`config.mk`:
```
export PLATFORM = ihp-sg13g2
export DESIGN_NAME = mc_controller_flat
export DESIGN_NICKNAME = d
export VERILOG_FILES = /design/src/rtl/mc_controller_pkg.sv /design/src/rtl/mc_controller_if.sv /design/src/rtl/mc_controller_alu_decoder.sv /design/src/rtl/mc_controller.sv /design/src/flat_wrapper.sv
export SDC_FILE = /design/constraint.sdc
export NUM_CORES = 1
export LEC_CHECK = 0
export ABC_CLOCK_PERIOD_IN_PS = 1600
export BUFFER_PORTS_ARGS = -buffer_cell sg13g2_buf_4
export CAP_MARGIN = 10
export CORE_AREA = 20 20 83 86
export DETAILED_ROUTE_END_ITERATION = 10
export DIE_AREA = 0 0 103 106
export GPL_ROUTABILITY_DRIVEN = 0
export GPL_TIMING_DRIVEN = 0
export PLACE_DENSITY = 0.69
export SLEW_MARGIN = 20
export SYNTH_ARGS = -nofsm -noshare
export SYNTH_HDL_FRONTEND = slang
export SYNTH_HIERARCHICAL = 1
export SYNTH_SLANG_ARGS = --single-unit
export TNS_END_PERCENT = 30
```
`constraint.sdc`:
```
create_clock -name clk -period 1.6 [get_ports clk]
set_clock_uncertainty 0.15 [all_clocks]
set_input_delay 0.32 -clock clk [delete_from_list [all_inputs] [get_ports clk]]
set_output_delay 0.32 -clock clk [all_outputs]
set_load 0.05 [all_outputs]
```
`src/rtl/mc_controller_pkg.sv`:
```
// Shared encodings for the multi-cycle controller, ALU and datapath:
// FSM state codes, instruction opcodes/functs, ALU operation codes and
// datapath mux selects.
package mc_defs;

  localparam int unsigned STATE_W  = 4;
  localparam int unsigned OPCODE_W = 6;
  localparam int unsigned FUNCT_W  = 6;
  localparam int unsigned ALU_OP_W = 3;

  typedef enum logic [STATE_W-1:0] {
    S_FETCH    = 4'd0,
    S_DECODE   = 4'd1,
    S_MEMADR   = 4'd2,
    S_MEMRD    = 4'd3,
    S_MEMWB    = 4'd4,
    S_MEMWR    = 4'd5,
    S_RTYPE_EX = 4'd6,
    S_RTYPE_WB = 4'd7,
    S_BRANCH   = 4'd8,
    S_IMM_EX   = 4'd9,
    S_IMM_WB   = 4'd10,
    S_JUMP     = 4'd11
  } state_t;

  // Opcodes (IR[31:26])
  localparam logic [OPCODE_W-1:0] OP_RTYPE = 6'b000000;
  localparam logic [OPCODE_W-1:0] OP_LW    = 6'b100011;
  localparam logic [OPCODE_W-1:0] OP_SW    = 6'b101011;
  localparam logic [OPCODE_W-1:0] OP_BEQ   = 6'b000100;
  localparam logic [OPCODE_W-1:0] OP_BNE   = 6'b000101;
  localparam logic [OPCODE_W-1:0] OP_ADDI  = 6'b001000;
  localparam logic [OPCODE_W-1:0] OP_SLTI  = 6'b001010;
  localparam logic [OPCODE_W-1:0] OP_ANDI  = 6'b001100;
  localparam logic [OPCODE_W-1:0] OP_J     = 6'b000010;

  // R-type funct codes (IR[5:0])
  localparam logic [FUNCT_W-1:0] FN_ADD = 6'b100000;
  localparam logic [FUNCT_W-1:0] FN_SUB = 6'b100010;
  localparam logic [FUNCT_W-1:0] FN_AND = 6'b100100;
  localparam logic [FUNCT_W-1:0] FN_OR  = 6'b100101;
  localparam logic [FUNCT_W-1:0] FN_SLT = 6'b101010;

  // ALU operation codes, shared with the ALU
  localparam logic [ALU_OP_W-1:0] ALU_AND = 3'b000;
  localparam logic [ALU_OP_W-1:0] ALU_OR  = 3'b001;
  localparam logic [ALU_OP_W-1:0] ALU_ADD = 3'b010;
  localparam logic [ALU_OP_W-1:0] ALU_SUB = 3'b011;
  localparam logic [ALU_OP_W-1:0] ALU_SLT = 3'b100;

  // Datapath mux selects
  localparam logic       SRCA_PC     = 1'b0;
  localparam logic       SRCA_REGA   = 1'b1;
  localparam logic [1:0] SRCB_REGB   = 2'b00;
  localparam logic [1:0] SRCB_FOUR   = 2'b01;
  localparam logic [1:0] SRCB_IMM    = 2'b10;
  localparam logic [1:0] SRCB_IMMSH  = 2'b11;
  localparam logic [1:0] PCSRC_ALU   = 2'b00;
  localparam logic [1:0] PCSRC_OUT   = 2'b01;
  localparam logic [1:0] PCSRC_JUMP  = 2'b10;

endpackage

```
`src/rtl/mc_controller_if.sv`:
```
// Control bus between the multi-cycle controller and its datapath.
// master: controller side (consumes IR fields, Zero, mem_ready; drives
//         ALU op, mux selects and enables).
// slave : datapath side (the reverse directions).
interface mc_controller_if;
  import mc_defs::*;

  logic [OPCODE_W-1:0] opcode;
  logic [FUNCT_W-1:0]  funct;
  logic                Zero;
  logic                mem_ready;

  logic [ALU_OP_W-1:0] ALU_opc;
  logic                ALUSrcA;
  logic [1:0]          ALUSrcB;
  logic [1:0]          PCSrc;
  logic                pc_write;
  logic                IorD;
  logic                mem_read;
  logic                mem_write;
  logic                IRWrite;
  logic                RegDst;
  logic                MemtoReg;
  logic                RegWrite;
  logic                illegal;

  modport master (
    input  opcode, funct, Zero, mem_ready,
    output ALU_opc, ALUSrcA, ALUSrcB, PCSrc, pc_write, IorD,
           mem_read, mem_write, IRWrite, RegDst, MemtoReg, RegWrite, illegal
  );

  modport slave (
    output opcode, funct, Zero, mem_ready,
    input  ALU_opc, ALUSrcA, ALUSrcB, PCSrc, pc_write, IorD,
           mem_read, mem_write, IRWrite, RegDst, MemtoReg, RegWrite, illegal
  );
endinterface

```
`src/rtl/mc_controller_alu_decoder.sv`:
```
// R-type funct decoder: maps funct to an ALU operation code and flags
// whether the funct is supported.
//   funct_i   : IR[5:0]
//   alu_opc_o : ALU operation (ADD when unsupported)
//   valid_o   : 1 when funct is a supported R-type operation
module alu_decoder
  import mc_defs::*;
(
  input  logic [FUNCT_W-1:0]  funct_i,
  output logic [ALU_OP_W-1:0] alu_opc_o,
  output logic                valid_o
);

  always_comb begin
    alu_opc_o = ALU_ADD;
    valid_o   = 1'b1;
    case (funct_i)
      FN_ADD:  alu_opc_o = ALU_ADD;
      FN_SUB:  alu_opc_o = ALU_SUB;
      FN_AND:  alu_opc_o = ALU_AND;
      FN_OR:   alu_opc_o = ALU_OR;
      FN_SLT:  alu_opc_o = ALU_SLT;
      default: valid_o   = 1'b0;
    endcase
  end

endmodule

```
`src/rtl/mc_controller.sv`:
```
// Multi-cycle control FSM. Sequences fetch/decode and the execute,
// memory and write-back steps of lw, sw, R-type, beq, bne, addi, slti,
// andi and j. Outputs decode combinationally from state (plus
// mem_ready, Zero, opcode/funct where the instruction needs them).
//   clk : clock, all state changes on posedge
//   rst : synchronous active-high reset; outputs held at defaults
//   bus : control bus (master side), see mc_controller_if
module mc_controller
  import mc_defs::*;
(
  input  logic         clk,
  input  logic         rst,
  mc_controller_if.master bus
);

  state_t              state_q, state_d;
  // lw/sw choice is captured in decode so MEMADR does not depend on IR.
  logic                is_store_q, is_store_d;
  logic [ALU_OP_W-1:0] rt_opc;
  logic                rt_valid;

  alu_decoder u_alu_decoder (
    .funct_i   (bus.funct),
    .alu_opc_o (rt_opc),
    .valid_o   (rt_valid)
  );

  // State register
  always_ff @(posedge clk) begin
    if (rst) begin
      state_q    <= S_FETCH;
      is_store_q <= 1'b0;
    end else begin
      state_q    <= state_d;
      is_store_q <= is_store_d;
    end
  end

  // Next-state and output decode
  always_comb begin
    state_d      = state_q;
    is_store_d   = is_store_q;
    bus.ALU_opc  = ALU_ADD;
    bus.ALUSrcA  = SRCA_PC;
    bus.ALUSrcB  = SRCB_REGB;
    bus.PCSrc    = PCSRC_ALU;
    bus.pc_write = 1'b0;
    bus.IorD     = 1'b0;
    bus.mem_read = 1'b0;
    bus.mem_write= 1'b0;
    bus.IRWrite  = 1'b0;
    bus.RegDst   = 1'b0;
    bus.MemtoReg = 1'b0;
    bus.RegWrite = 1'b0;
    bus.illegal  = 1'b0;

    // Reset cycle keeps every enable low, even mid-instruction.
    if (!rst) begin
      case (state_q)
        S_FETCH: begin
          bus.mem_read = 1'b1;
          bus.ALUSrcB  = SRCB_FOUR;
          if (bus.mem_ready) begin
            bus.IRWrite  = 1'b1;
            bus.pc_write = 1'b1;
            state_d      = S_DECODE;
          end
        end

        S_DECODE: begin
          // Branch target computed speculatively into ALUOut.
          bus.ALUSrcB = SRCB_IMMSH;
          case (bus.opcode)
            OP_LW: begin
              state_d    = S_MEMADR;
              is_store_d = 1'b0;
            end
            OP_SW: begin
              state_d    = S_MEMADR;
              is_store_d = 1'b1;
            end
            OP_RTYPE:                  state_d = S_RTYPE_EX;
            OP_BEQ, OP_BNE:            state_d = S_BRANCH;
            OP_ADDI, OP_SLTI, OP_ANDI: state_d = S_IMM_EX;
            OP_J:                      state_d = S_JUMP;
            default: begin
              bus.illegal = 1'b1;
              state_d     = S_FETCH;
            end
          endcase
        end

        S_MEMADR: begin
          bus.ALUSrcA = SRCA_REGA;
          bus.ALUSrcB = SRCB_IMM;
          state_d     = is_store_q ? S_MEMWR : S_MEMRD;
        end

        S_MEMRD: begin
          bus.mem_read = 1'b1;
          bus.IorD     = 1'b1;
          if (bus.mem_ready) state_d = S_MEMWB;
        end

        S_MEMWB: begin
          bus.RegWrite = 1'b1;
          bus.MemtoReg = 1'b1;
          state_d      = S_FETCH;
        end

        S_MEMWR: begin
          bus.mem_write = 1'b1;
          bus.IorD      = 1'b1;
          if (bus.mem_ready) state_d = S_FETCH;
        end

        S_RTYPE_EX: begin
          bus.ALUSrcA = SRCA_REGA;
          if (rt_valid) begin
            bus.ALU_opc = rt_opc;
            state_d     = S_RTYPE_WB;
          end else begin
            bus.illegal = 1'b1;
            state_d     = S_FETCH;
          end
        end

        S_RTYPE_WB: begin
          bus.RegWrite = 1'b1;
          bus.RegDst   = 1'b1;
          state_d      = S_FETCH;
        end

        S_BRANCH: begin
          bus.ALUSrcA  = SRCA_REGA;
          bus.ALU_opc  = ALU_SUB;
          bus.PCSrc    = PCSRC_OUT;
          bus.pc_write = (bus.opcode == OP_BNE) ? ~bus.Zero : bus.Zero;
          state_d      = S_FETCH;
        end

        S_IMM_EX: begin
          bus.ALUSrcA = SRCA_REGA;
          bus.ALUSrcB = SRCB_IMM;
          case (bus.opcode)
            OP_SLTI: bus.ALU_opc = ALU_SLT;
            OP_ANDI: bus.ALU_opc = ALU_AND;
            default: bus.ALU_opc = ALU_ADD;
          endcase
          state_d = S_IMM_WB;
        end

        S_IMM_WB: begin
          bus.RegWrite = 1'b1;
          state_d      = S_FETCH;
        end

        S_JUMP: begin
          bus.PCSrc    = PCSRC_JUMP;
          bus.pc_write = 1'b1;
          state_d      = S_FETCH;
        end

        default: state_d = S_FETCH;
      endcase
    end
  end

endmodule

```
`src/flat_wrapper.sv`:
```
// flat-port wrapper written by rule: the top's interface ports become plain ports
module mc_controller_flat import mc_defs::*;
  (clk, rst, bus_opcode, bus_funct, bus_Zero, bus_mem_ready, bus_ALU_opc, bus_ALUSrcA, bus_ALUSrcB, bus_PCSrc, bus_pc_write, bus_IorD, bus_mem_read, bus_mem_write, bus_IRWrite, bus_RegDst, bus_MemtoReg, bus_RegWrite, bus_illegal);
  mc_controller_if bus_i ();
  input  logic clk;
  input  logic rst;
  input wire logic [$bits(bus_i.opcode)-1:0] bus_opcode;
  input wire logic [$bits(bus_i.funct)-1:0] bus_funct;
  input wire logic [$bits(bus_i.Zero)-1:0] bus_Zero;
  input wire logic [$bits(bus_i.mem_ready)-1:0] bus_mem_ready;
  output wire logic [$bits(bus_i.ALU_opc)-1:0] bus_ALU_opc;
  output wire logic [$bits(bus_i.ALUSrcA)-1:0] bus_ALUSrcA;
  output wire logic [$bits(bus_i.ALUSrcB)-1:0] bus_ALUSrcB;
  output wire logic [$bits(bus_i.PCSrc)-1:0] bus_PCSrc;
  output wire logic [$bits(bus_i.pc_write)-1:0] bus_pc_write;
  output wire logic [$bits(bus_i.IorD)-1:0] bus_IorD;
  output wire logic [$bits(bus_i.mem_read)-1:0] bus_mem_read;
  output wire logic [$bits(bus_i.mem_write)-1:0] bus_mem_write;
  output wire logic [$bits(bus_i.IRWrite)-1:0] bus_IRWrite;
  output wire logic [$bits(bus_i.RegDst)-1:0] bus_RegDst;
  output wire logic [$bits(bus_i.MemtoReg)-1:0] bus_MemtoReg;
  output wire logic [$bits(bus_i.RegWrite)-1:0] bus_RegWrite;
  output wire logic [$bits(bus_i.illegal)-1:0] bus_illegal;
  assign bus_i.opcode = bus_opcode;
  assign bus_i.funct = bus_funct;
  assign bus_i.Zero = bus_Zero;
  assign bus_i.mem_ready = bus_mem_ready;
  assign bus_ALU_opc = bus_i.ALU_opc;
  assign bus_ALUSrcA = bus_i.ALUSrcA;
  assign bus_ALUSrcB = bus_i.ALUSrcB;
  assign bus_PCSrc = bus_i.PCSrc;
  assign bus_pc_write = bus_i.pc_write;
  assign bus_IorD = bus_i.IorD;
  assign bus_mem_read = bus_i.mem_read;
  assign bus_mem_write = bus_i.mem_write;
  assign bus_IRWrite = bus_i.IRWrite;
  assign bus_RegDst = bus_i.RegDst;
  assign bus_MemtoReg = bus_i.MemtoReg;
  assign bus_RegWrite = bus_i.RegWrite;
  assign bus_illegal = bus_i.illegal;
  mc_controller u_core (.clk(clk), .rst(rst), .bus(bus_i));
endmodule
```
Word level (Yosys, flattened, before mapping)
Cells that the tools add are included.

Equality and inequality tests: 27. Multiplexer cells: 42. Bitwise operators: 1. Reductions and logical operators: 15.

Operators with widths (count): == test 6 bit, second input constant (7); one-hot mux 4 bit (7 select lines) (1); two-way mux 1 bit (23); one-hot mux 4 bit (5 select lines) (1); == test 6 x 4 -> 1 bit, second input constant (3); == test 4 x 3 -> 1 bit, second input constant (4); == test 4 bit, second input constant (4); == test 6 x 3 -> 1 bit, second input constant (2); two-way mux 3 bit (4); two-way mux 4 bit (3); one-hot mux 3 bit (4 select lines) (1); OR reduction 2 bit (5); one-hot mux 3 bit (3 select lines) (1); OR reduction 9 bit (1); == test 4 x 2 -> 1 bit, second input constant (2); == test 6 x 2 -> 1 bit, second input constant (1); zero test 6 bit (1); inequality test 2 bit, second input constant (3); one-hot mux 2 bit (3 select lines) (1); one-hot mux 3 bit (2 select lines) (1); OR reduction 3 bit (2); OR reduction 5 bit (1); == test 4 x 1 -> 1 bit, second input constant (1); zero test 4 bit (1); other kinds (9) (11).

Register bits after elaboration: 5. Input port bits: 16. Output and inout port bits: 17. Word-level logic and storage cells: 87.

Logic depth before layout (Yosys ltp)
Gate-level depths: netlist of run 1.

Depth after elaboration: 6. Gate-level depth with buffers: 7. Mapped depth without buffers: 7.

By module
Netlist of run 1, hierarchy kept.

By module, submodules not included: mc_controller (instances 1, cells each 125, area each 1547.6 µm², seq. area each 244.9 µm²); alu_decoder (instances 1, cells each 15, area each 139.7 µm², seq. area each 0.0 µm²).

Worst setup path before layout of run 1
No wires, ideal clock.

Path type: input-to-output. From: input rst. To: output bus_pc_write. Arrival time: 1174 ps. Data required time: 1130 ps. Path slack: -44 ps. Stages: 3. Buffers on the path: 1. Cells stage by stage: buf_4 > nor4_2 > a21o_1.

Word-level cells in the longest chain between the ends: 1.

RTL lines: from (decl) (RTL line flat_wrapper.sv:6) `input logic rst;`; two-way mux 1 bit (RTL line mc_controller.sv:58) `if (!rst) begin`; to (decl) (RTL line flat_wrapper.sv:15) `output wire logic [$bits(bus_i.pc_write)-1:0] bus_pc_write;`.

Every way passes these cells.

Final worst setup path of run 1
From: input bus_funct[4]. To: output bus_ALU_opc[0].

Word-level cells in the longest chain between the ends: 6. Elaborated cells between the ends (all ways): 11. Classes of those cells: eq/ne: 5; mux: 5; reduce/logical: 1.

RTL lines: from (decl) (RTL line flat_wrapper.sv:8) `input wire logic [$bits(bus_i.funct)-1:0] bus_funct;`; == test 6 bit (RTL line mc_controller_alu_decoder.sv:17) `case (funct_i)`; OR reduction 5 bit (no source line) (*); two-way mux 1 bit (*) (RTL line mc_controller_alu_decoder.sv:17); net u_core.rt_valid (RTL line mc_controller.sv:20) `logic rt_valid;`; two-way mux 3 bit (*) (RTL line mc_controller.sv:119) `if (rt_valid) begin`; one-hot mux 3 bit (3 select lines) (*) (RTL line mc_controller.sv:59) `case (state_q)`; two-way mux 3 bit (*) (RTL line mc_controller.sv:58); to (decl) (RTL line flat_wrapper.sv:11) `output wire logic [$bits(bus_i.ALU_opc)-1:0] bus_ALU_opc;`.

The timed path passes the listed nets; every way through them passes the cells marked *.

==> run_results.csv, run 1 <==
group,metric,value,unit
status,outcome,"finished with violations",
status,violations,"negative setup slack",
logic_synthesis,synth_xor_xnor_area_share,3.44,%
sta,setup_tns,-0.0742,ns
floorplan,tap_cells,0,
power_and_ir_drop,power.leakage,92.9,nW
floorplan,initial_utilization,44.7,%
sta,max_freq,0.609,GHz
final_layout,fin_cells,204,
route,wl_per_cell,23.6,um
final_layout,drive_above_1_share,37.3,%
sta,finalSetupViolCount,2,
logic_synthesis,yosysTopAreaCellShare,14.5,%
global_route,globalRoute.totalOverflow,0,
power_and_ir_drop,combPwrFrac,68.2,%
sta,finalMaxSlewViolations,0,
floorplan,die_w,103,um
clock_tree,cts_max_level,1,
clock_tree,clockRootBuffer,"buf_2",
worst_hold_path,hold_class,"flop to flop",
power_and_ir_drop,internal_power,0.556,mW
setup_path,crit_path_end_kind,"primary output",
clock_tree,numClockSinks,5,
sta,whs,0.179,ns
route,drc,0,
clock_tree,clk_pin_slew,0.04,ns
setup_path,cp_data_arrival_time,1.17,ns
place,io_buffers,30,
final_layout,syn2layout_area_growth,58.6,%
setup_path,cpPeakStageDelay,0.17,ns
logic_synthesis,synth_area_leaders,"dfrbpq_1 (15%), a21oi_1 (7.0%), nor3_1 (7.0%), buf_8 (5.6%), nand3b_1 (5.3%)",
power_and_ir_drop,vdd_drop_max,1970,uV
worst_hold_path,whs_path_depth,2,
clock_tree,cts_buffers,3,
sta,maxSlewHeadroom,92.5,%
logic_synthesis,synth_compound_area_share,18.6,%
sta,postLayoutSetupSlackWorst,-0.0418,ns
logic_synthesis,synth_common_cells,"a21oi_1 (13), nor3_1 (13), nor2_1 (10), inv_1 (9), o21ai_1 (9)",
logic_synthesis,synth_top_area_cell,"dfrbpq_1",
logic_synthesis,synth_area_per_cell,12.1,sq um
route,drtIter0Drc,109,
logic_synthesis,ys_dominant_reg_cell,"dfrbpq_1",
sta,fin_crit_sh,103,%
global_route,antenna_found_initial,0,
logic_synthesis,syn-cell-area,1690,sq um
final_layout,antennaDiodeCount,0,
place,dp_hpwl,3680,um
logic_synthesis,synth_simple_gate_area_share,46.5,%
setup_path,crit_fanout,2,
setup_path,worstSetupPathType,"input pin to primary output",
floorplan,dieArea,10900,sq um
power_and_ir_drop,seq_power_share,23.4,%
sta,rsz0062_at_grt,"true",
route,vias,1260,
route,drt-total-wl,4820,um
power_and_ir_drop,power.switching,0.333,mW
setup_path,path_cells,"buf_16 -> nand2b_1 -> nor3_2 -> nand3b_1 -> buf_2 -> nor2_2 -> a21o_1 -> buf_8",
floorplan,coreArea,3770,sq um
sta,finalHoldViolations,0,
sta,period_minus_slack,1.64,ns
route,final_antenna_net_count,0,
sta,drv_fanout,0,
final_layout,stdcell_area,2680,sq um
logic_synthesis,ys_seq_area_share,14.5,%
clock_tree,clock_path_buffers,2,
setup_path,worstPathRequired,1.13,ns
place,dpl.cell_count,182,
floorplan,die_h,106,um
logic_synthesis,yosys_warnings,5,
final_layout,layout.nets,221,
logic_synthesis,synth_mux_area_share,1.08,%
global_route,grt.total_usage,6.25,%
logic_synthesis,synth_comb_area_leader,"simple AND/OR/NAND/NOR gates",
power_and_ir_drop,pwr-share-clk,8.4,%
setup_path,path_depth,8,
setup_path,crit_family,"simple AND/OR/NAND/NOR gates",
route,viasPerCell,6.18,
clock_tree,insertion_delay,0.15,ns
global_route,grt_start_max_net_pins,9,
place,placed_area,2220,sq um
job,maxCapViolations,0,
floorplan,io_pins,33,
logic_synthesis,ys_ff_latch,5,
sta,tightest_slew,0.189,ns
route,drt-pass1-iter-count,4,
power_and_ir_drop,power_density,332,nW/um^2
power_and_ir_drop,total_power,0.889,mW
setup_path,crit_buf_inv,3,
setup_path,crit_slowest_cell,"nand3b_1",
logic_synthesis,synthCells,140,
floorplan,std_cell_rows,16,
clock_tree,cts_tree,"done",
power_and_ir_drop,p_sw_share,37.5,%
global_route,grt_pass1_wl,7710,um
setup_path,start_kind,"input pin",
final_layout,fillers,202,
global_route,grt_pass1_vias,1225,
logic_synthesis,synth_cell_types,32,
setup_path,reg2reg_depth,9,
## worst register-to-register path, stage delays in order (launching register included)
cell and delay [ns]:
dfrbpq_2 0.21, buf_16 0.08, buf_16 0.06, buf_4 0.10, nand3b_1 0.15, buf_2 0.13, buf_1 0.07, o21ai_1 0.09
o21ai_1 0.09, a221oi_1 0.15
## final timing paths
check | start | endpoint | slack, ns
worst max-delay path | bus_funct[4] | bus_ALU_opc[0] | -0.04
worst min-delay path | u_core/is_store_q | u_core/is_store_q | 0.18
worst max register to register | u_core/state_q[1] | u_core/state_q[1] | 0.17
worst min register to register | u_core/is_store_q | u_core/is_store_q | 0.18
## metrics by stage
stage,worst slack [ns],util [%]
2_1_floorplan,-0.0177,-
3_3_place_gp,-0.234,57.4
3_5_place_dp,-0.300,58.9
4_1_cts,-0.00293,67.7
5_1_grt,-0.113,70.9
6_report,-0.0418,70.9
## flip-flops by register name, indices dropped and copies added, names as in the netlist
register / flops
u_core/state_q: 4
u_core/is_store_q: 1
## timing repair
| item | in CTS | in global routing |
|---|---|---|
| resized for setup | 31 | 13 |
| hold buffers | 0 | 0 |
| gates cloned | 0 | 0 |
| endpoints found under the setup margin | 15 | 12 |
| pin swaps | 6 | 8 |
| setup buffers | 15 | 3 |
## cell type report
| cell class | count | area, sq um | area share (%) |
|---|---|---|---|
| inverters | 9 | 50.8 | 1.90 |
| plain buffers | 10 | 234 | 8.75 |
| multi-input cells | 115 | 1250 | 46.7 |
| tie cells | 5 | 36.3 | 1.36 |
| clock inverters | 1 | 5.44 | 0.203 |
| repair buffers | 56 | 820 | 30.6 |
| flip-flops and latches | 5 | 252 | 9.42 |
| clock buffers | 3 | 27.2 | 1.02 |
## power by group through the flow
| stage | logic, mW | registers (mW) | clock network (mW) |
|---|---|---|---|
| after floorplan | 0.331 | 0.206 | 0 |
| after global placement | 0.448 | 0.211 | 0 |
| after detailed placement | 0.467 | 0.211 | 0 |
| after CTS | 0.574 | 0.209 | 0.0762 |
| after global routing | 0.644 | 0.210 | 0.0833 |
| final | 0.606 | 0.208 | 0.0744 |
## cells by family after synthesis
kind of cell              count (synthesis)
buffers and inverters                    19
AOI/OAI and AO/OA                        31
other                                     1
DFF                                       5
and+or+nand+nor                          79
xor gates and xnor gates                  4
muxes                                     1
## cell usage in the layout, fill, tap and decap left out, types with 2 or more instances in the layout
master / synthesis / layout
a21o_1: 3 / 2
a21oi_1: 13 / 12
a221oi_1: 3 / 3
a22oi_1: 3 / 3
buf_1: 0 / 17
buf_16: 1 / 5
buf_2: 0 / 6
buf_4: 5 / 32
buf_8: 4 / 9
dfrbpq_2: 0 / 4
inv_1: 9 / 9
nand2_1: 8 / 7
nand2b_1: 8 / 6
nand2b_2: 1 / 3
nand3_1: 5 / 5
nand3b_1: 7 / 7
nand4_1: 3 / 3
nor2_1: 10 / 9
nor2_2: 1 / 2
nor2b_2: 1 / 4
nor3_1: 13 / 9
nor3_2: 0 / 4
nor4_2: 2 / 3
o21ai_1: 9 / 9
or2_1: 6 / 6
or3_1: 5 / 5
tiehi: 1 / 5
xnor2_1: 3 / 3
## routing by layer
layer,wire (um),global-route usage (%),vias up
Metal1,-,-,620
Metal2,2590,17.7,582
Metal3,1960,8.66,58
Metal4,271,0,0
Metal5,0,0,-
Note: power is estimated with default switching activity, not from simulation.
==> inputs of run 2 (changes only) <==
--- a/config.mk
+++ b/config.mk
@@ -7,13 +7,15 @@
 export LEC_CHECK = 0
 export ABC_CLOCK_PERIOD_IN_PS = 1600
 export BUFFER_PORTS_ARGS = -buffer_cell sg13g2_buf_4
-export CAP_MARGIN = 10
+export CAP_MARGIN = 20
 export CORE_AREA = 20 20 83 86
+export CTS_BUF_LIST = sg13g2_buf_4
 export DETAILED_ROUTE_END_ITERATION = 10
 export DIE_AREA = 0 0 103 106
 export GPL_ROUTABILITY_DRIVEN = 0
 export GPL_TIMING_DRIVEN = 0
 export PLACE_DENSITY = 0.69
+export SKIP_LAST_GASP = 1
 export SLEW_MARGIN = 20
 export SYNTH_ARGS = -nofsm -noshare
 export SYNTH_HDL_FRONTEND = slang
==> run 2 against run 1 <==
  * The run still ends with negative setup slack unresolved
  * First-iteration DRC count is 20% higher
  * Critical path type unchanged
  * Final area is 0.68% lower
  * Clock power up 41%
  * Routed wire length is 0.58% lower
==> run_results.csv, run 2 (synthesized netlist as in run 1, its figures left out) <==
group,metric,value,unit
clock_tree,cts_tree,"done",
worst_hold_path,hold_class,"flop to flop",
final_layout,multiInputGateArea,1240,sq um
global_route,grt_pass1_wl,7700,um
global_route,grt.total_usage,6.22,%
place,placed_area,2220,sq um
floorplan,initial_utilization,44.7,%
setup_path,worstSetupPathType,"input pin to primary output",
sta,setup_tns,-0.0852,ns
final_layout,layout.nets,222,
final_layout,seq_area,252,sq um
floorplan,io_pins,33,
route,drc,0,
final_layout,largest_reg_flops,4,
sta,rsz0062_at_grt,"true",
global_route,antenna_found_initial,0,
final_layout,final_common_cell,"buf_4",
floorplan,die_h,106,um
route,vias,1246,
sta,postLayoutSetupSlackWorst,-0.0451,ns
sta,finalMaxSlewViolations,0,
place,dp_hpwl,3680,um
route,wl_per_cell,23.4,um
route,routed-wl-metal3,1930,um
final_layout,antennaDiodeCount,0,
floorplan,std_cell_rows,16,
status,outcome,"finished with violations",
clock_tree,cts_buffers,3,
place,dpl.cell_count,182,
power_and_ir_drop,power.leakage,93.1,nW
sta,maxSlewHeadroom,92.1,%
setup_path,crit_path_end_kind,"primary output",
sta,max_freq,0.608,GHz
route,wl_metal4,240,um
final_layout,fillers,202,
final_layout,syn2layout_area_growth,57.5,%
global_route,grt_start_max_net_pins,9,
sta,fin_crit_sh,103,%
floorplan,coreArea,3770,sq um
setup_path,start_kind,"input pin",
clock_tree,clock_path_buffers,2,
setup_path,worstPathRequired,1.13,ns
power_and_ir_drop,vdd_drop_max,1700,uV
final_layout,post-route-util,70.4,%
clock_tree,clk_pin_slew,0.03,ns
global_route,globalRoute.totalOverflow,0,
place,place_ws,-0.300,ns
route,drt-total-wl,4800,um
clock_tree,numClockSinks,5,
floorplan,dieArea,10900,sq um
route,drt-metal2-wl,2620,um
sta,finalHoldViolations,0,
route,drt-pass1-iter-count,4,
sta,finalSetupViolCount,3,
clock_tree,cts_hold_buf,0,
final_layout,largest_register,"u_core/state_q",
final_layout,fin_cells,205,
setup_path,cp_data_arrival_time,1.18,ns
floorplan,tap_cells,0,
setup_path,crit_fanout,2,
clock_tree,clockRootBuffer,"buf_4",
status,violations,"negative setup slack",
route,final_antenna_net_count,0,
final_layout,final_cell_mix,"buf_4 (37), buf_1 (19), a21oi_1 (12)",
sta,tightest_slew,0.197,ns
floorplan,die_w,103,um
final_layout,largest_registers,"u_core/state_q (4), u_core/is_store_q (1)",
final_layout,stdcell_area,2660,sq um
power_and_ir_drop,power_density,333,nW/um^2
sta,period_minus_slack,1.65,ns
clock_tree,insertion_delay,0.16,ns
place,io_buffers,30,
sta,drv_fanout,0,
route,drtIter0Drc,131,
route,viasPerCell,6.08,
clock_tree,cts_max_level,1,
final_layout,drive_above_1_share,36.1,%
job,maxCapViolations,0,
global_route,grt_pass1_vias,1230,
==> run 2: per-stage QoR <==
step                hold slack [ns]  power, mW
floorplan                     0.136      0.538
global placement              0.159      0.659
detailed placement            0.171      0.678
CTS                           0.179      0.891
global route                  0.224      0.934
finish                        0.178      0.886
==> run 2: path summary, 6_finish.rpt <==
kind                                          end              start  depth (start not counted)  slack (ns)
worst min register to register  u_core/is_store_q  u_core/is_store_q                          2        0.18
worst min-delay path            u_core/is_store_q  u_core/is_store_q                          2        0.18
worst max-delay path               bus_ALU_opc[0]       bus_funct[4]                          8       -0.05
worst max register to register  u_core/state_q[1]  u_core/state_q[1]                          8        0.23
==> run 2: per-layer routing <==
layer	share of wire, %	GRT usage [%]	vias up
Metal1	-	-	624
Metal2	55	17.5	566
Metal3	40	8.72	56
Metal4	5.0	0	0
Metal5	0	0	-
==> run 2: layout make-up <==
class	instances	area share [%]
Buffer	10	8.81
Clock buffer	3	1.64
Clock inverter	1	0.205
Inverter	9	1.91
Multi-Input combinational cell	115	46.8
Sequential cell	5	9.49
Tie cell	5	1.37
Timing Repair Buffer	57	29.8
==> run 2: worst max-delay path, cell delays in order <==
cell and delay, ns:
buf_16 0.05, nand2b_1 0.11, nor3_2 0.13, nand3b_1 0.17
buf_2 0.13, nor2_2 0.04, a21o_1 0.12, buf_8 0.09
==> run 2: timing repair <==
item                       CTS  global route
pin swaps                    5             5
setup endpoints to repair   15            12
setup buffers               15             5
gates resized for setup     31            11
==> run 2: report_power, final <==
group	internal (mW)	switching, mW
clock network	0.0701	0.0350
logic	0.293	0.279
registers	0.197	0.0113
total	0.560	0.325
==> inputs of run 3 (changes only) <==
--- a/config.mk
+++ b/config.mk
@@ -6,15 +6,17 @@
 export NUM_CORES = 1
 export LEC_CHECK = 0
 export ABC_CLOCK_PERIOD_IN_PS = 1600
-export BUFFER_PORTS_ARGS = -buffer_cell sg13g2_buf_4
+export BUFFER_PORTS_ARGS = -buffer_cell sg13g2_buf_1
 export CAP_MARGIN = 20
-export CORE_AREA = 20 20 83 86
+export CELL_PAD_IN_SITES_DETAIL_PLACEMENT = 0
+export CELL_PAD_IN_SITES_GLOBAL_PLACEMENT = 1
+export CORE_MARGIN = 20
+export CORE_UTILIZATION = 40
 export CTS_BUF_LIST = sg13g2_buf_4
 export DETAILED_ROUTE_END_ITERATION = 10
-export DIE_AREA = 0 0 103 106
 export GPL_ROUTABILITY_DRIVEN = 0
 export GPL_TIMING_DRIVEN = 0
-export PLACE_DENSITY = 0.69
+export PLACE_DENSITY = 0.84
 export SKIP_LAST_GASP = 1
 export SLEW_MARGIN = 20
 export SYNTH_ARGS = -nofsm -noshare
==> run 3 against run 2 <==
  * The run still ends with negative setup slack unresolved
  * Combinational power increased by 4.5%
  * Sequential cell count unchanged
  * Clock power about the same
  * Routed wire length increased by 2.5%
  * Non-clock buffer count decreased by 2
  * Clock-buffer cell count unchanged
  * First-iteration DRC count decreased by 36%
  * Worst hold slack got worse by 0.0025 ns
  * Final cell count decreased by 0.98%
  * Critical path depth unchanged
  * Die area increased by 0.88%
==> run_results.csv, run 3 (synthesized netlist as in run 1, its figures left out) <==
group,metric,value,unit
status,outcome,"finished with violations",
status,violations,"negative setup slack",
power_and_ir_drop,p_sw_share,37.0,%
floorplan,initial_utilization,43.4,%
route,drt-pass1-iter-count,4,
clock_tree,numClockSinks,5,
final_layout,fin_cells,203,
place,place_ws,-0.395,ns
sta,postLayoutSetupSlackWorst,-0.0250,ns
global_route,grt_pass1_vias,1249,
clock_tree,cts_tree,"done",
final_layout,syn2layout_area_growth,49.6,%
power_and_ir_drop,seq_power_share,22.9,%
clock_tree,insertion_delay,0.16,ns
power_and_ir_drop,power.switching,0.338,mW
place,dp_hpwl,3520,um
setup_path,crit_fanout,2,
setup_path,reg2reg_depth,9,
worst_hold_path,hp-start,"u_core/is_store_q",
power_and_ir_drop,pwr-share-clk,11.7,%
floorplan,tap_cells,0,
setup_path,cp_data_arrival_time,1.16,ns
route,wl_per_cell,24.2,um
final_layout,largest_registers,"u_core/state_q (4), u_core/is_store_q (1)",
sta,finalHoldViolations,0,
sta,drv_fanout,0,
place,placed_area,2000,sq um
clock_tree,cts_max_level,1,
setup_path,r2r_end,"u_core/state_q[2]",
power_and_ir_drop,power.leakage,105,nW
floorplan,dieArea,11000,sq um
sta,finalMaxSlewViolations,0,
place,io_buffers,30,
route,drt-total-wl,4920,um
sta,whs,0.176,ns
worst_hold_path,whs_path_depth,2,
power_and_ir_drop,power_density,362,nW/um^2
sta,fin_crit_sh,102,%
setup_path,worstSetupPathType,"input pin to primary output",
sta,period_minus_slack,1.63,ns
route,drt-metal2-wl,2590,um
sta,finalSetupViolCount,4,
sta,maxSlewHeadroom,91.2,%
floorplan,die_h,105,um
final_layout,drive_above_1_share,30.0,%
power_and_ir_drop,combPwrFrac,65.4,%
clock_tree,clock_path_buffers,2,
route,routed-wl-metal3,2080,um
global_route,grt.total_usage,6.34,%
final_layout,final_common_cell,"buf_1",
place,dpl.cell_count,182,
global_route,globalRoute.totalOverflow,0,
route,vias,1217,
route,drc,0,
sta,tightest_slew,0.221,ns
job,maxCapViolations,0,
final_layout,largest_register,"u_core/state_q",
final_layout,stdcell_area,2520,sq um
worst_hold_path,holdPathEnd,"u_core/is_store_q",
setup_path,start_kind,"input pin",
final_layout,post-route-util,64.9,%
final_layout,largest_reg_flops,4,
global_route,antenna_found_initial,0,
setup_path,r2r-start,"u_core/state_q[1]",
sta,setup_tns,-0.0558,ns
floorplan,die_w,105,um
global_route,grt_pass1_wl,7750,um
route,final_antenna_net_count,0,
final_layout,antennaDiodeCount,0,
final_layout,final_cell_mix,"buf_1 (32), buf_4 (15), a21oi_1 (12)",
route,viasPerCell,6.00,
clock_tree,clk_pin_slew,0.03,ns
global_route,grt_start_max_net_pins,9,
floorplan,io_pins,33,
floorplan,coreArea,3890,sq um
final_layout,layout.nets,220,
worst_hold_path,hold_class,"flop to flop",
setup_path,reg2reg_slack,0.19,ns
route,wl_metal4,245,um
setup_path,crit_path_end_kind,"primary output",
clock_tree,cts_buffers,3,
clock_tree,clockRootBuffer,"buf_4",
sta,rsz0062_at_grt,"true",
power_and_ir_drop,vdd_drop_max,1620,uV
sta,max_freq,0.615,GHz
floorplan,std_cell_rows,16,
power_and_ir_drop,total_power,0.913,mW
setup_path,worstPathRequired,1.13,ns
route,drtIter0Drc,84,
power_and_ir_drop,internal_power,0.575,mW
run 3: cell types whose count changed in the layout (fill, tap and decap cells not counted), moves of 3 or more:
cell / delta
nor2_2: +3
buf_8: +4
buf_1: +13
buf_4: -22
buf_2: +4
nor2_1: -3
run 3: what timing repair did:
| action | 4_1_cts | 5_1_grt |
|---|---|---|
| hold buffers | 0 | 0 |
| setup buffers | 17 | 1 |
| gates resized for setup | 58 | 7 |
| endpoints found under the setup margin | 18 | 16 |
| pin swaps | 13 | 8 |
| cloned | 0 | 0 |
run 3: worst max-delay path, cell delays in order:
cell	delay, ns
buf_1	0.05
nand2b_1	0.11
nor3_2	0.14
nand3b_1	0.16
buf_2	0.12
nor2_2	0.04
a21o_1	0.12
buf_8	0.10
run 3: worst max-delay path by stage:
stage                                 start  cells after the start        endpoint  slack [ns]
final                          bus_funct[4]                      8  bus_ALU_opc[0]       -0.03
after global routing      u_core/state_q[3]                      7    bus_RegWrite       -0.07
after CTS                 u_core/state_q[1]                      7     bus_illegal       -0.01
after detailed placement  u_core/state_q[1]                      8  bus_ALU_opc[2]       -0.39
after global placement         bus_funct[4]                      8  bus_ALU_opc[1]       -0.34
after floorplan                         rst                      3  bus_ALU_opc[0]       -0.02
run 3: power by group through the flow:
stage	logic [mW]	clock network (mW)	registers, mW
after floorplan	0.331	0	0.206
after global placement	0.409	0	0.211
after detailed placement	0.427	0	0.211
after CTS	0.574	0.109	0.209
after global routing	0.635	0.117	0.211
final	0.598	0.106	0.209
run 3: area by class of cell:
type / instances / area [sq um]
buffer: 10 / 234
clock buffer: 3 / 43.5
clock inverter: 1 / 5.44
fill: 223 / 1370
inverter: 9 / 50.8
multi-input combinational: 115 / 1250
sequential: 5 / 252
tie: 5 / 36.3
timing repair buffer: 55 / 653
run 3: metal layers:
layer / share of wire (%) / GRT usage [%] / vias up
Metal4: 5.0 / 0.181 / 0
Metal2: 53 / 17.3 / 551
Metal3: 42 / 9.04 / 48
Metal1: - / - / 618
Metal5: 0 / 0 / -
